===== src/rtl/uart_rx_engine.sv =====
// UART receive engine: oversampled start detect, 2-of-3 bit voting,
// 5-8 data bits, optional parity, one stop bit, valid/ack output word.
module uart_rx_engine #(
  parameter int SAMPLE      = 16,
  parameter int SYNC_STAGES = 2
) (
  input  logic       clk,
  input  logic       rst,
  input  logic       sample_tick,
  input  logic       rx_en,
  input  logic       rxd,
  input  logic [1:0] data_bits,
  input  logic       parity_en,
  input  logic       parity_odd,
  output logic [7:0] rx_data,
  output logic       rx_valid,
  input  logic       rx_ack,
  output logic       parity_err,
  output logic       frame_err,
  output logic       break_det,
  output logic       overrun,
  output logic       busy
);

  localparam int CW = $clog2(SAMPLE);
  localparam logic [CW-1:0] C_LO  = CW'(SAMPLE / 2 - 1);
  localparam logic [CW-1:0] C_MID = CW'(SAMPLE / 2);
  localparam logic [CW-1:0] C_DEC = CW'(SAMPLE / 2 + 1);
  localparam logic [CW-1:0] C_END = CW'(SAMPLE - 1);

  typedef enum logic [2:0] {
    IDLE,
    START,
    DATA,
    PARITY,
    STOP
  } state_t;

  state_t                 state, state_n;
  logic [SYNC_STAGES-1:0] sync;
  logic                   rxd_s;
  logic [CW-1:0]          cnt, cnt_n;
  logic [2:0]             bitidx, bitidx_n;
  logic [7:0]             shreg, shreg_n;
  logic                   par, par_n;
  logic                   perr, perr_n;
  logic                   zero, zero_n;
  logic [1:0]             votes;
  logic                   maj, dec, wrap, load;
  logic [2:0]             last;

  assign rxd_s = sync[SYNC_STAGES-1];
  assign dec   = sample_tick && (cnt == C_DEC);
  assign wrap  = sample_tick && (cnt == C_END);
  assign maj   = (votes[0] & votes[1]) | (votes[0] & rxd_s) |
                 (votes[1] & rxd_s);
  assign last  = {1'b0, data_bits} + 3'd4;
  assign busy  = (state != IDLE);

  always_ff @(posedge clk) begin
    if (rst) sync <= '1;
    else     sync <= {sync[SYNC_STAGES-2:0], rxd};
  end

  always_ff @(posedge clk) begin
    if (rst) begin
      state  <= IDLE;
      cnt    <= '0;
      bitidx <= '0;
      shreg  <= '0;
      par    <= 1'b0;
      perr   <= 1'b0;
      zero   <= 1'b0;
      votes  <= '0;
    end else begin
      state  <= state_n;
      cnt    <= cnt_n;
      bitidx <= bitidx_n;
      shreg  <= shreg_n;
      par    <= par_n;
      perr   <= perr_n;
      zero   <= zero_n;
      if (sample_tick && cnt == C_LO)  votes[0] <= rxd_s;
      if (sample_tick && cnt == C_MID) votes[1] <= rxd_s;
    end
  end

  always_comb begin
    state_n  = state;
    cnt_n    = cnt;
    bitidx_n = bitidx;
    shreg_n  = shreg;
    par_n    = par;
    perr_n   = perr;
    zero_n   = zero;
    load     = 1'b0;
    if (sample_tick && state != IDLE)
      cnt_n = (cnt == C_END) ? '0 : cnt + CW'(1);
    unique case (state)
      IDLE: begin
        // the detecting tick is cnt 0, so the next tick is cnt 1
        if (sample_tick && rx_en && !rxd_s) begin
          state_n  = START;
          cnt_n    = CW'(1);
          bitidx_n = '0;
          shreg_n  = '0;
          par_n    = 1'b0;
          perr_n   = 1'b0;
          zero_n   = 1'b1;
        end
      end
      START: begin
        if (dec && maj) begin
          state_n = IDLE;
          cnt_n   = '0;
        end else if (wrap) begin
          state_n  = DATA;
          bitidx_n = '0;
        end
      end
      DATA: begin
        if (dec) begin
          shreg_n[bitidx] = maj;
          par_n           = par ^ maj;
          if (maj) zero_n = 1'b0;
        end
        if (wrap) begin
          if (bitidx == last)
            state_n = parity_en ? PARITY : STOP;
          else
            bitidx_n = bitidx + 3'd1;
        end
      end
      PARITY: begin
        if (dec) begin
          perr_n = ((par ^ maj) != parity_odd);
          if (maj) zero_n = 1'b0;
        end
        if (wrap) state_n = STOP;
      end
      STOP: begin
        // leave before the wrap so an early next start edge is caught
        if (dec) begin
          load    = 1'b1;
          state_n = IDLE;
          cnt_n   = '0;
        end
      end
      default: state_n = IDLE;
    endcase
    if (!rx_en) begin
      state_n = IDLE;
      cnt_n   = '0;
      load    = 1'b0;
    end
  end

  always_ff @(posedge clk) begin
    if (rst) begin
      rx_data    <= '0;
      rx_valid   <= 1'b0;
      parity_err <= 1'b0;
      frame_err  <= 1'b0;
      break_det  <= 1'b0;
      overrun    <= 1'b0;
    end else if (load) begin
      rx_data    <= shreg;
      rx_valid   <= 1'b1;
      parity_err <= perr;
      frame_err  <= !maj;
      break_det  <= zero & !maj;
      if (rx_valid && !rx_ack) overrun <= 1'b1;
      else if (rx_ack)         overrun <= 1'b0;
    end else if (rx_ack && rx_valid) begin
      rx_valid <= 1'b0;
      overrun  <= 1'b0;
    end
  end

endmodule


===== config.mk =====
export PLATFORM = asap7
export DESIGN_NAME = uart_rx_engine
export DESIGN_NICKNAME = d
export VERILOG_FILES = /design/src/rtl/uart_rx_engine.sv
export SDC_FILE = /design/constraint.sdc
export NUM_CORES = 1
export LEC_CHECK = 0
export BUFFER_PORTS_ARGS = -buffer_cell BUFx2_ASAP7_75t_R
export CAP_MARGIN = 20
export CORE_ASPECT_RATIO = 0.8
export CORE_MARGIN = 3
export CORE_UTILIZATION = 61
export CORNER = TC
export CTS_BUF_LIST = BUFx8_ASAP7_75t_R
export DETAILED_ROUTE_END_ITERATION = 10
export GPL_ROUTABILITY_DRIVEN = 1
export PLACE_DENSITY_LB_ADDON = 0.1
export SETUP_SLACK_MARGIN = 20.0
export SLEW_MARGIN = 20
export SYNTH_ARGS = -nofsm -noshare
export SYNTH_HDL_FRONTEND = slang
export SYNTH_SLANG_ARGS = --single-unit

===== constraint.sdc =====
# times in ps, capacitances in fF
create_clock -name clk -period 270 [get_ports clk]
set_input_delay 13.5 -clock clk [delete_from_list [all_inputs] [get_ports clk]]
set_output_delay 13.5 -clock clk [all_outputs]
set_load 5 [all_outputs]

== Yosys cells after proc, flatten, opt, wreduce, memory -nomap -nowiden ==
Index checks and enable logic that the tools add are counted.

* Bitwise logic cells: 8
* Equal/unequal tests: 24
* Shifts and indexed selects: 0
* Muxes and demuxes: 44
* Div/mod/pow operators: 0
* $lt $le $gt $ge: 2
* $mul: 0
* Add/sub/neg operators: 3
* Reductions and logical operators: 29

{| class="wikitable"
|+ Operator list
! cell !! count
|-
| two-way mux 3 bit || 13
|-
| two-way mux 4 bit || 5
|-
| inequality test 2 bit, second input constant || 10
|-
| two-way mux 8 bit || 2
|-
| case mux 8 bit (2 select lines) || 1
|-
| two-way mux 1 bit || 15
|-
| case mux 3 bit (5 select lines) || 1
|-
| equality test 4 bit, second input constant || 3
|-
| case mux 4 bit (3 select lines) || 1
|-
| AND reduction 6 bit || 2
|-
| logical AND 1 bit || 11
|-
| case mux 3 bit (3 select lines) || 1
|-
| bitwise mux 8 bit || 1
|-
| nonzero test 2 bit || 4
|-
| equality test 3 x 2 -> 1 bit, second input constant || 2
|-
| case mux 1 bit (2 select lines) || 3
|-
| AND reduction 3 bit || 2
|-
| nonzero test 3 bit || 2
|-
| adder 4 x 1 -> 4 bit, second input constant || 1
|-
| bitwise AND 1 bit || 4
|-
| equality test 4 x 3 -> 1 bit, second input constant || 1
|-
| less-than comparator 3 x 4 -> 1 bit, second input constant || 1
|-
| inequality test 2 x 1 -> 1 bit, second input constant || 2
|-
| AND reduction 4 bit || 1
|-
| other kinds (17) || 21
|}

* Output and inout port bits: 14
* RAM bits: 0
* Bits of input ports: 10
* Word-level logic and storage cells: 126
* Memories: 0
* Memory bits (read-only): 0
* Register bits after elaboration: 38
* Bits in latches: 0

== Longest topological paths before layout ==
Gate-level depths: netlist (run 1).

* Word-level depth: 7
* Gate-level depth with buffers: 8
* Gate-level depth less buffers: 6

== Worst setup path after synthesis (run 1) ==
OpenSTA, ideal clock, no wires.

* Path type: register to register
* Start point: reg cnt[2]
* End point: reg rx_data[0]
* Required time: 249.8 ps
* Arrival time: 232.5 ps
* Library setup time: 20.2 ps
* Buffers on the path: 2
* Cell stages (with the launch flop): 8
* Slack: 17.3 ps
* Clock period less this slack: 252.7 ps
* Cells stage by stage: DFFHQNx1 > NAND3x2 > OR2x2 > BUFx6f > NOR2x1 > BUFx3 > NAND2x1 > OA211x2

* Cells in the longest elaborated chain, start to end: 5

{| class="wikitable"
|+ Ends and longest elaborated chain
! what !! line !! text
|-
| start, declared || 42 || <nowiki>logic [CW-1:0] cnt, cnt_n;</nowiki>
|-
| start signal, assigned || 77 || <nowiki>cnt <= cnt_n;</nowiki>
|-
| equality test 4 bit || 53 || <nowiki>assign dec = sample_tick && (cnt == C_DEC);</nowiki>
|-
| logical AND 1 bit || 53 ||
|-
| two-way mux 1 bit || 143 || <nowiki>if (dec) begin</nowiki>
|-
| two-way mux 1 bit || 99 || <nowiki>unique case (state)</nowiki>
|-
| two-way mux 1 bit || 151 || <nowiki>if (!rx_en) begin</nowiki>
|-
| end signal, assigned || 167 || <nowiki>rx_data <= shreg;</nowiki>
|-
| end, declared || 15 || <nowiki>output logic [7:0] rx_data,</nowiki>
|}

Every way passes these cells.
A chain may end at the register's enable or synchronous reset.

== Worst setup path after layout (run 1) ==
* Start point: reg state[1]
* End point: reg state[1]

* Cells in the longest elaborated chain, start to end: 3
* Elaborated cells between the ends (all ways): 13
* Those cells by class: eq/ne: 10; mux: 1; reduce/logical: 2

{| class="wikitable"
|+ Ends and longest elaborated chain
! what !! line !! text
|-
| start, declared || 39 || <nowiki>state_t state, state_n;</nowiki>
|-
| start signal, assigned || 76 || <nowiki>state <= state_n;</nowiki>
|-
| equality test 3 x 1 -> 1 bit, or another cell as far along || 99 ||
|-
| inequality test 3 bit (no line) / inequality test 2 bit (equally long branches) || n/a ||
|-
| AND reduction 6 bit (no line) || n/a ||
|}

Several ways; a longest one is shown, not always the timed one.

==> results.sh, run 1 <==
export IMPL_report_final_hold_viol_count=0
export IMPL_slew_viol_final=0
export IMPL_drcViolationCount=0
export IMPL_worstPathRequired_ps=315
export IMPL_finalCritPeriodShare_pct=92.72
export IMPL_outcome="finished clean"
export IMPL_avgViaCountPerCell=7.009
export IMPL_grt_setup_unrepaired="yes"
export IMPL_synth_top_cells_by_area="DFFHQNx1, NAND2x1, OA211x2"
export IMPL_critical_path_max_stage_delay_ps=73
export IMPL_drt_first_iter_violations=60
export IMPL_critical_path_startpoint="state[1]$_SDFFE_PP0P_"
export IMPL_setup_worst_path_end_class="flop"
export IMPL_worst_ep_arrival_time_ps=295
export IMPL_first_global_vias=1964
export IMPL_floorplan_die_width_um=13.99
export IMPL_io_buffer_count=23
export IMPL_min_delay_path_class="input pin to flop"
export IMPL_yosys_warnings=1
export IMPL_global_route_overflow_total=0
export IMPL_distinct_cell_type_count_after_synthesis=38
export IMPL_rr_startpoint="state[1]$_SDFFE_PP0P_"
export IMPL_synth_area_per_cell_sq_um=0.1278
export IMPL_postSynthRegisterBits=38
export IMPL_clk_path_buf_depth=2
export IMPL_gp_routability_congestion=0.5681
export IMPL_max_cap_viols=0
export IMPL_floorplan_die_area_sq_um=173.4
export IMPL_synthesis_instances=244
export IMPL_drt_first_pass_iters=4
export IMPL_layout_min_cycle_time_ps=250.3
export IMPL_leading_cell_types_in_the_layout_fill_and_taps_excluded="DFFHQNx1, INVx1, NAND2x1, BUFx2, BUFx3"
export IMPL_ys_async_sr_fraction_pct=0
export IMPL_final_setup_viol_count=0
export IMPL_die_height_um=12.39
export IMPL_clock_latency_late_sink_ps=48
export IMPL_initial_cell_density_of_the_core_pct=66.11
export IMPL_layout_drive_gt1_share_pct=39.31
export IMPL_mappedNetlistArea_sq_um=31.17
export IMPL_crit_slowest_cell="DFFHQNx2"
export IMPL_drt_wirelength_per_cell_um=1.856
export IMPL_cp_endpoint="state[1]$_SDFFE_PP0P_"
export IMPL_mappedNetlistNets=254
export IMPL_number_of_buffers_created_by_cts=5
export IMPL_tightestPinTransition_ps=94.10
export IMPL_prevailing_post_synth_register_cell="DFFHQNx1"
export IMPL_groute_usage_overall_pct=4.243
export IMPL_synth_largest_area_cell="DFFHQNx1"
export IMPL_syn2layout_area_growth_pct=17.91
export IMPL_pin_count_of_the_biggest_net_entering_global_routing=21
export IMPL_r2r_cells=6
export IMPL_multiInputGateArea_sq_um=17.44
export IMPL_std_cell_rows=22
export IMPL_yosysSeqAreaShare_pct=35.55
export IMPL_tritoncts="done"
export IMPL_relSlewSlack_pct=70.59
export IMPL_detail_route_antenna_nets=0
export IMPL_clk_pin_slew_worst_paths_ps=15
export IMPL_holdWs_ps=6.200
export IMPL_crit_fanout=6
export IMPL_r2r_setup_slack_ps=20
export IMPL_p_per_area_mw_per_mm2=8707
export IMPL_rr_endpoint="state[1]$_SDFFE_PP0P_"
export IMPL_ios=24
export IMPL_dpl_hpwl_um=460
export IMPL_antenna_cells_inserted=0
export IMPL_power_static_leakage_nw=39.05
export IMPL_fp_coreArea_sq_um=47.15
export IMPL_fillers=228
export IMPL_total_negative_setup_slack_ps=0
export IMPL_netlist_area_leader_share_pct=35.55
export IMPL_clock_fmax_mhz=3995
export IMPL_global_route_wire_length_before_repair_um=952
export IMPL_skew_ps=1.905
export IMPL_final_common_cell="DFFHQNx1"
export IMPL_final_net_count=299
export IMPL_htree_levels=2
export IMPL_hold_depth=3
export IMPL_root_buffer_master="BUFx8"
export IMPL_path_cells="AND3x4 -> INVx4 -> NOR2x2 -> AO221x2 -> OA211x2 -> AO21x2"
export IMPL_cts_num_sinks=38
export IMPL_startpoint_type="flop"
export IMPL_power_ir_vdd_worst_mv=4.651
export IMPL_seq_area_sq_um=11.12
export IMPL_wl_um=620
export IMPL_route_vias_total=2341
export IMPL_worst_setup_path_type="flop to flop"
## metal layers
layer | track usage, % | wire length (um)
M7 | 0 | 0
M6 | 0 | 0
M5 | 1.221 | 20
M4 | 1.953 | 79
M3 | 6.821 | 260
M2 | 10.79 | 260
## power breakdown
| group | switching [mW] | internal, mW | leakage, nW | total (mW) |
|---|---|---|---|---|
| clock network | 0.0570 | 0.0775 | 1.53 | 0.135 |
| registers | 0.000547 | 0.168 | 8.47 | 0.168 |
| logic | 0.00956 | 0.00748 | 29.0 | 0.0171 |
| total | 0.0672 | 0.253 | 39.1 | 0.320 |
## metrics by stage
step                      instance area, sq um  total power [mW]  cells  setup WS (ps)  utilization (%)
after floorplan                          31.19            0.1852    244          21.09                -
after global placement                   33.81            0.1889    309          11.98            71.71
after CTS                                35.63            0.3200    324          21.23            75.57
after global routing                     36.76            0.3277    334          13.45            77.95
final                                    36.76            0.3200    334          19.66            77.95
after detailed placement                 33.81            0.1890    309          10.61            71.71
## cells in the mapped netlist (4+ instances only)
cell / instances
AND2x2: 6
AND3x1: 10
AND4x1: 4
AO21x1: 18
AOI21x1: 14
BUFx2: 5
BUFx6f: 5
DFFHQNx1: 38
INVx1: 26
NAND2x1: 25
NOR2x1: 9
OA211x2: 16
OA21x2: 5
OAI21x1: 5
OR2x2: 5
OR3x1: 15
OR4x1: 5
OR5x1: 4
XNOR2x2: 4
## what timing repair did
| action | 4_1_cts | 5_1_grt |
|---|---|---|
| endpoints found under the setup margin | 13 | 12 |
| pin swaps | 0 | 6 |
| hold endpoints to repair | 3 | 0 |
| hold buffers | 2 | 0 |
| setup buffers | 5 | 10 |
| resized for setup | 1 | 5 |
## critical path, delay by kind of cell, from the launching register on
family                 cells  cell delay [ps]
DFF                        1               73
and+or+nand+nor            2               56
AOI/OAI and AO/OA          3              104
buffers and inverters      1               12
## cell families after synthesis
| kind of cell | Yosys count | share of synthesized area, % |
|---|---|---|
| simple gates | 87 | 26.38 |
| compound gates | 69 | 25.40 |
| buf+inv | 43 | 9.121 |
| flops | 38 | 35.55 |
| xor+xnor | 6 | 3.134 |
| fa+ha+maj | 1 | 0.4210 |
## flip-flops by register name, indices dropped and copies added, names as in the netlist, 2 cells and up
register  count
votes         2
rx_data       8
state         3
bitidx        3
cnt           4
shreg         8
sync          2
## area by class of cell
class	count	share of cell area, %
clock buffers	6	2.856
clock inverters	2	0.3173
inverters	29	3.689
multi-input cells	163	47.44
flip-flops and latches	38	30.27
well taps	44	3.491
repair buffers	52	11.94
## how the worst min path moves through the flow
stage / from / end / slack, ps
2_1_floorplan: rxd / sync[0]$_SDFF_PP1_ / 24
3_3_place_gp: rxd / sync[0]$_SDFF_PP1_ / 41
3_5_place_dp: rxd / sync[0]$_SDFF_PP1_ / 41
4_1_cts: rxd / sync[0]$_SDFF_PP1_ / 6
5_1_grt: rxd / sync[0]$_SDFF_PP1_ / 4
6_report: rxd / sync[0]$_SDFF_PP1_ / 6
(Power assumes the default switching activity.)
==> inputs of run 2 (changes only) <==
- ABC_AREA: unset -> 1
==> run 2 against run 1 <==
Against the previous run: die area is 4.4% higher; critical path type unchanged; critical endpoint unchanged; worst hold slack better by 0.088 ps; routed wire length is 0.32% lower; clock power is 3% higher.
==> results.sh, run 2 <==
export IMPL_die_height_um=12.65
export IMPL_wl_um=618
export IMPL_ys_top_cells_by_count="DFFHQNx1, INVx1, AOI21x1"
export IMPL_layout_drive_gt1_share_pct=32.60
export IMPL_min_delay_path_class="input pin to flop"
export IMPL_relSlewSlack_pct=74.38
export IMPL_holdWs_ps=6.288
export IMPL_root_buffer_master="BUFx8"
export IMPL_tritoncts="done"
export IMPL_worst_setup_path_type="flop to flop"
export IMPL_report_final_hold_viol_count=0
export IMPL_synth_area_per_cell_sq_um=0.1243
export IMPL_syn2layout_area_growth_pct=17.22
export IMPL_distinct_cell_type_count_after_synthesis=30
export IMPL_p_per_area_mw_per_mm2=8411
export IMPL_drt_first_pass_iters=4
export IMPL_finish_cell_count_without_fillers=365
export IMPL_power_ir_vdd_worst_mv=3.801
export IMPL_first_global_vias=1981
export IMPL_grt_setup_unrepaired="no"
export IMPL_tightestPinTransition_ps=82.00
export IMPL_yosys_cell_count_top_type="DFFHQNx1"
export IMPL_cts_num_sinks=38
export IMPL_dpl_hpwl_um=472.6
export IMPL_clock_latency_late_sink_ps=48
export IMPL_final_setup_viol_count=0
export IMPL_mappedNetlistArea_sq_um=33.69
export IMPL_finalPower_mw=0.3322
export IMPL_floorplan_die_width_um=14.31
export IMPL_initial_cell_density_of_the_core_pct=65.67
export IMPL_crit_fanout=4
export IMPL_floorplan_die_area_sq_um=181.0
export IMPL_postSynthRegisterBits=38
export IMPL_yosysSeqAreaShare_pct=32.89
export IMPL_global_route_wire_length_before_repair_um=953
export IMPL_netlist_area_leader_share_pct=32.89
export IMPL_power_static_leakage_nw=40.09
export IMPL_mappedNetlistNets=281
export IMPL_worst_hold_start="rxd"
export IMPL_hold_depth=3
export IMPL_fp_coreArea_sq_um=51.31
export IMPL_std_cell_rows=23
export IMPL_groute_usage_overall_pct=3.917
export IMPL_worst_slack_setup_final_ps=25.38
export IMPL_slew_viol_final=0
export IMPL_detail_route_antenna_nets=0
export IMPL_avgViaCountPerCell=6.427
export IMPL_dp_cells=340
export IMPL_outcome="finished clean"
export IMPL_r2r_setup_slack_ps=25
export IMPL_critical_path_startpoint="state[2]$_SDFFE_PP0P_"
export IMPL_worst_ep_arrival_time_ps=289
export IMPL_worst_hold_path_endpoint="sync[0]$_SDFF_PP1_"
export IMPL_final_net_count=328
export IMPL_critical_path_max_stage_delay_ps=67
export IMPL_crit_slowest_cell="DFFHQNx1"
export IMPL_global_route_overflow_total=0
export IMPL_synthesis_instances=271
export IMPL_final_common_cell="DFFHQNx1"
export IMPL_ios=24
export IMPL_fillers=268
export IMPL_r2r_cells=8
export IMPL_ys_async_sr_fraction_pct=0
export IMPL_postLayoutCoreUtil_pct=76.98
export IMPL_leading_cell_types_in_the_layout_fill_and_taps_excluded="DFFHQNx1, INVx1, AOI21x1"
export IMPL_layout_min_cycle_time_ps=244.6
export IMPL_path_cells="INVx2 -> BUFx3 -> AND3x1 -> OAI21x1 -> NAND2x1 -> NOR2x1 -> NAND3x1 -> AOI21x1"
export IMPL_finalCritPeriodShare_pct=90.60
export IMPL_dp_slack_ps=5.778
export IMPL_largestRegisters="rx_data x8, shreg x8, cnt x4"
export IMPL_finish_instance_area_sq_um=39.50
export IMPL_pin_count_of_the_biggest_net_entering_global_routing=23
export IMPL_skew_ps=2.784
export IMPL_setup_worst_path_end_class="flop"
export IMPL_total_negative_setup_slack_ps=0
export IMPL_drcViolationCount=0
export IMPL_rr_startpoint="state[2]$_SDFFE_PP0P_"
export IMPL_drt_first_iter_violations=74
export IMPL_synth_largest_area_cell="DFFHQNx1"
export IMPL_clock_fmax_mhz=4088
export IMPL_yosys_warnings=1
export IMPL_place_area_sq_um=36.49
export IMPL_antenna_cells_inserted=0
export IMPL_prevailing_post_synth_register_cell="DFFHQNx1"
export IMPL_synth_top_cells_by_area="DFFHQNx1, AOI21x1, AO21x1"
export IMPL_gp_routability_congestion=0.5189
export IMPL_rr_endpoint="state[1]$_SDFFE_PP0P_"
export IMPL_route_vias_total=2346
export IMPL_clk_path_buf_depth=2
export IMPL_max_cap_viols=0
export IMPL_startpoint_type="flop"
export IMPL_number_of_buffers_created_by_cts=5
export IMPL_htree_levels=2
export IMPL_worstPathRequired_ps=315
export IMPL_io_buffer_count=23
export IMPL_clk_pin_slew_worst_paths_ps=17
export IMPL_drt_wirelength_per_cell_um=1.693
run 2: worst max-delay path by stage:
stage,endpoint,slack [ps],cells after the start
detailed placement,rx_data[4]$_SDFFE_PP0P_,6,6
CTS,bitidx[0]$_SDFFE_PP0P_,21,9
finish,state[1]$_SDFFE_PP0P_,25,8
floorplan,shreg[0]$_SDFFE_PP0P_,16,8
global placement,shreg[6]$_SDFFE_PP0P_,8,7
global route,state[1]$_SDFFE_PP0P_,15,8
run 2: cell families after synthesis:
kind of cell             synth area share (%)
AO/OA/AOI/OAI                           23.28
adder cells (fa/ha/maj)                0.3894
XOR/XNOR                                2.380
AND/OR/NAND/NOR                         31.59
flip-flops                              32.89
buffers and inverters                   9.476
run 2: critical path: cells and delay by family, from the launching register on:
kind / cells / cell delay (ps)
AND/OR/NAND/NOR: 4 / 97
AO/OA/AOI/OAI: 2 / 33
buffers and inverters: 2 / 42
flip-flops: 1 / 67
run 2: layer usage:
metal	routed length, um	vias to the layer above	GRT usage (%)
M1	-	970	-
M3	246	136	5.738
M6	0	0	0
M2	279	1228	10.66
M4	73	12	1.521
M5	18	0	1.294
M7	0	-	0
run 2: timing repair:
item | CTS | global route
pin swaps | 2 | 6
setup endpoints to repair | 21 | 23
hold buffers | 2 | 0
gates cloned | 0 | 1
setup buffers | 5 | 9
resized for setup | 2 | 8
endpoints found under the hold margin | 3 | 0
run 2: cell type report:
class	instances	area, sq um	area share, %
multi-input cells	182	19.57	49.54
flip-flops and latches	38	11.11	28.13
repair buffers	53	4.476	11.33
inverters	38	1.808	4.577
well taps	46	1.341	3.396
clock buffers	6	1.050	2.658
clock inverters	2	0.1458	0.3691
run 2: where the power goes:
part / switching, mW / total, mW / internal (mW)
clock: 0.0605 / 0.139 / 0.0781
combinational: 0.0139 / 0.0241 / 0.0102
sequential: 0.00119 / 0.169 / 0.168
total: 0.0756 / 0.332 / 0.257
==> inputs of run 3 (changes only) <==
- clock period: 270 -> 240 ps (I/O delays scaled with it)
==> run 3 against run 2 <==
Against the previous run: the run now ends with setup timing unresolved; clock skew shrank 0.14 ps; routed wire length grew 21%; non-clock buffer count grew 34; core utilization grew 9.8 points; total power grew 11%; final area grew 13%; sequential cell count is the same; worst hold slack lost 1.7 ps; cell count grew 9.6%; largest power group unchanged.
==> results.sh, run 3 (same netlist as run 2, synthesis figures left out) <==
export IMPL_min_delay_path_class="input pin to flop"
export IMPL_grt_setup_unrepaired="yes"
export IMPL_clk_path_buf_depth=2
export IMPL_ios=24
export IMPL_layout_drive_gt1_share_pct=41.53
export IMPL_finalPower_mw=0.3697
export IMPL_place_area_sq_um=39.25
export IMPL_r2r_cells=9
export IMPL_cpMostUsedCell="NOR2x1"
export IMPL_postLayoutCoreUtil_pct=86.81
export IMPL_critical_path_startpoint="state[0]$_SDFFE_PP0P_"
export IMPL_floorplan_die_width_um=14.31
export IMPL_skew_ps=2.647
export IMPL_route_vias_total=2535
export IMPL_global_route_overflow_total=0
export IMPL_initial_cell_density_of_the_core_pct=65.67
export IMPL_drcViolationCount=0
export IMPL_wl_um=747
export IMPL_avgViaCountPerCell=6.338
export IMPL_drt_first_pass_iters=4
export IMPL_syn2layout_area_growth_pct=32.20
export IMPL_rr_endpoint="bitidx[2]$_SDFFE_PP0P_"
export IMPL_tritoncts="done"
export IMPL_tightestPinTransition_ps=64.98
export IMPL_dp_cells=368
export IMPL_seq_area_sq_um=11.10
export IMPL_worst_hold_start="rx_ack"
export IMPL_global_route_wire_length_before_repair_um=1069
export IMPL_worst_slack_setup_final_ps=-9.506
export IMPL_worst_ep_arrival_time_ps=283
export IMPL_finish_instance_area_sq_um=44.54
export IMPL_multiInputGateArea_sq_um=20.38
export IMPL_power_ir_vdd_worst_mv=4.778
export IMPL_outcome="complete, but fails checks"
export IMPL_clk_pin_slew_worst_paths_ps=17
export IMPL_leading_cell_types_in_the_layout_fill_and_taps_excluded="BUFx3, DFFHQNx1, INVx1, AOI21x1, BUFx2"
export IMPL_clock_fmax_mhz=4008
export IMPL_final_net_count=363
export IMPL_finalCritPeriodShare_pct=104.0
export IMPL_std_cell_rows=23
export IMPL_p_per_area_mw_per_mm2=8300
export IMPL_floorplan_die_area_sq_um=181.0
export IMPL_violations="setup timing"
export IMPL_number_of_buffers_and_inverters_on_the_critical_path=3
export IMPL_relSlewSlack_pct=79.69
export IMPL_clock_latency_late_sink_ps=48
export IMPL_report_final_hold_viol_count=0
export IMPL_cp_top_delay_family="simple AND/OR/NAND/NOR gates"
export IMPL_total_negative_setup_slack_ps=-55.07
export IMPL_htree_levels=2
export IMPL_io_buffer_count=23
export IMPL_r2r_setup_slack_ps=-10
export IMPL_groute_usage_overall_pct=4.403
export IMPL_drt_wirelength_per_cell_um=1.868
export IMPL_drt_first_iter_violations=36
export IMPL_critical_path_max_stage_delay_ps=64
export IMPL_setup_worst_path_end_class="flop"
export IMPL_final_common_cell="BUFx3"
export IMPL_slew_viol_final=0
export IMPL_max_cap_viols=0
export IMPL_final_setup_viol_count=17
export IMPL_fillers=205
export IMPL_die_height_um=12.65
export IMPL_finish_cell_count_without_fillers=400
export IMPL_hold_depth=4
export IMPL_antenna_cells_inserted=0
export IMPL_pin_count_of_the_biggest_net_entering_global_routing=20
export IMPL_largestRegisters="rx_data x8, shreg x8, cnt x4"
export IMPL_worst_hold_path_endpoint="overrun$_SDFFE_PP0P_"
export IMPL_startpoint_type="flop"
export IMPL_holdWs_ps=4.568
export IMPL_gp_routability_congestion=0.5130
export IMPL_number_of_buffers_created_by_cts=5
export IMPL_worstPathRequired_ps=274
export IMPL_crit_fanout=5
export IMPL_path_cells="BUFx6f -> INVx4 -> AND3x1 -> INVx1 -> NOR2x1 -> NOR2x1 -> NAND2x2 -> NAND2x1 -> AOI21x1"
export IMPL_cts_num_sinks=38
export IMPL_first_global_vias=2279
export IMPL_rr_startpoint="state[0]$_SDFFE_PP0P_"
export IMPL_worst_setup_path_type="flop to flop"
export IMPL_layout_min_cycle_time_ps=249.5
export IMPL_root_buffer_master="BUFx8"
export IMPL_dpl_hpwl_um=507.7
export IMPL_detail_route_antenna_nets=0
export IMPL_power_static_leakage_nw=52.36
export IMPL_crit_slowest_cell="DFFHQNx1"
export IMPL_fp_coreArea_sq_um=51.31
export IMPL_dp_slack_ps=-6.968
## run 3: changes by cell type in the layout (fill, tap and decap cells not counted), moves of 2 or more
cell / change
NAND2x2: +2
NAND2x1: -2
BUFx3: +15
NOR2x1: -3
AND3x4: +3
INVx5: +2
BUFx6f: +18
NOR2x2: +3
AND3x1: -2
## run 3: what timing repair did
action,4_1_cts,5_1_grt
endpoints found under the hold margin,5,0
pin swaps,25,18
resized for setup,19,25
setup buffers,10,8
setup endpoints to repair,33,34
gates cloned,2,0
hold buffers,4,0
## run 3: worst reg2reg max path, stage delays in order (launching register included)
cell      delay, ps
DFFHQNx1         64
BUFx6f           29
INVx4             8
AND3x1           26
INVx1            14
NOR2x1           16
NOR2x1           22
NAND2x2          24
NAND2x1          16
AOI21x1          15
## run 3: final cells by class
cell class                 count  share of cell area, %
clock buffer                   5                  1.964
clock inverter                 3                 0.5565
inverter                      38                  4.190
multi-input combinational    182                  45.76
sequential                    38                  24.91
tap                           46                  3.011
timing repair buffer          87                  19.38
timing repair inverter         1                 0.2291
## run 3: worst max path at each step
stage	cells past startpoint	slack (ps)	end
after detailed placement	7	-7	shreg[1]$_SDFFE_PP0P_
after CTS	8	-2	bitidx[0]$_SDFFE_PP0P_
after global routing	9	-16	bitidx[2]$_SDFFE_PP0P_
final	9	-10	bitidx[2]$_SDFFE_PP0P_
after floorplan	8	-14	shreg[0]$_SDFFE_PP0P_
after global placement	7	-4	shreg[2]$_SDFFE_PP0P_
## run 3: power breakdown
group	internal, mW	switching, mW
registers	0.189	0.00118
logic	0.0146	0.0174
clock network	0.0767	0.0707
## run 3: routing by layer
layer / vias to the layer above / GRT usage, % / wire [um]
M2: 1360 / 10.67 / 313
M5: 0 / 1.272 / 21
M6: 0 / 0 / 0
M4: 12 / 1.800 / 69
M7: - / 0 / 0
M3: 124 / 7.689 / 343
M1: 1039 / - / -
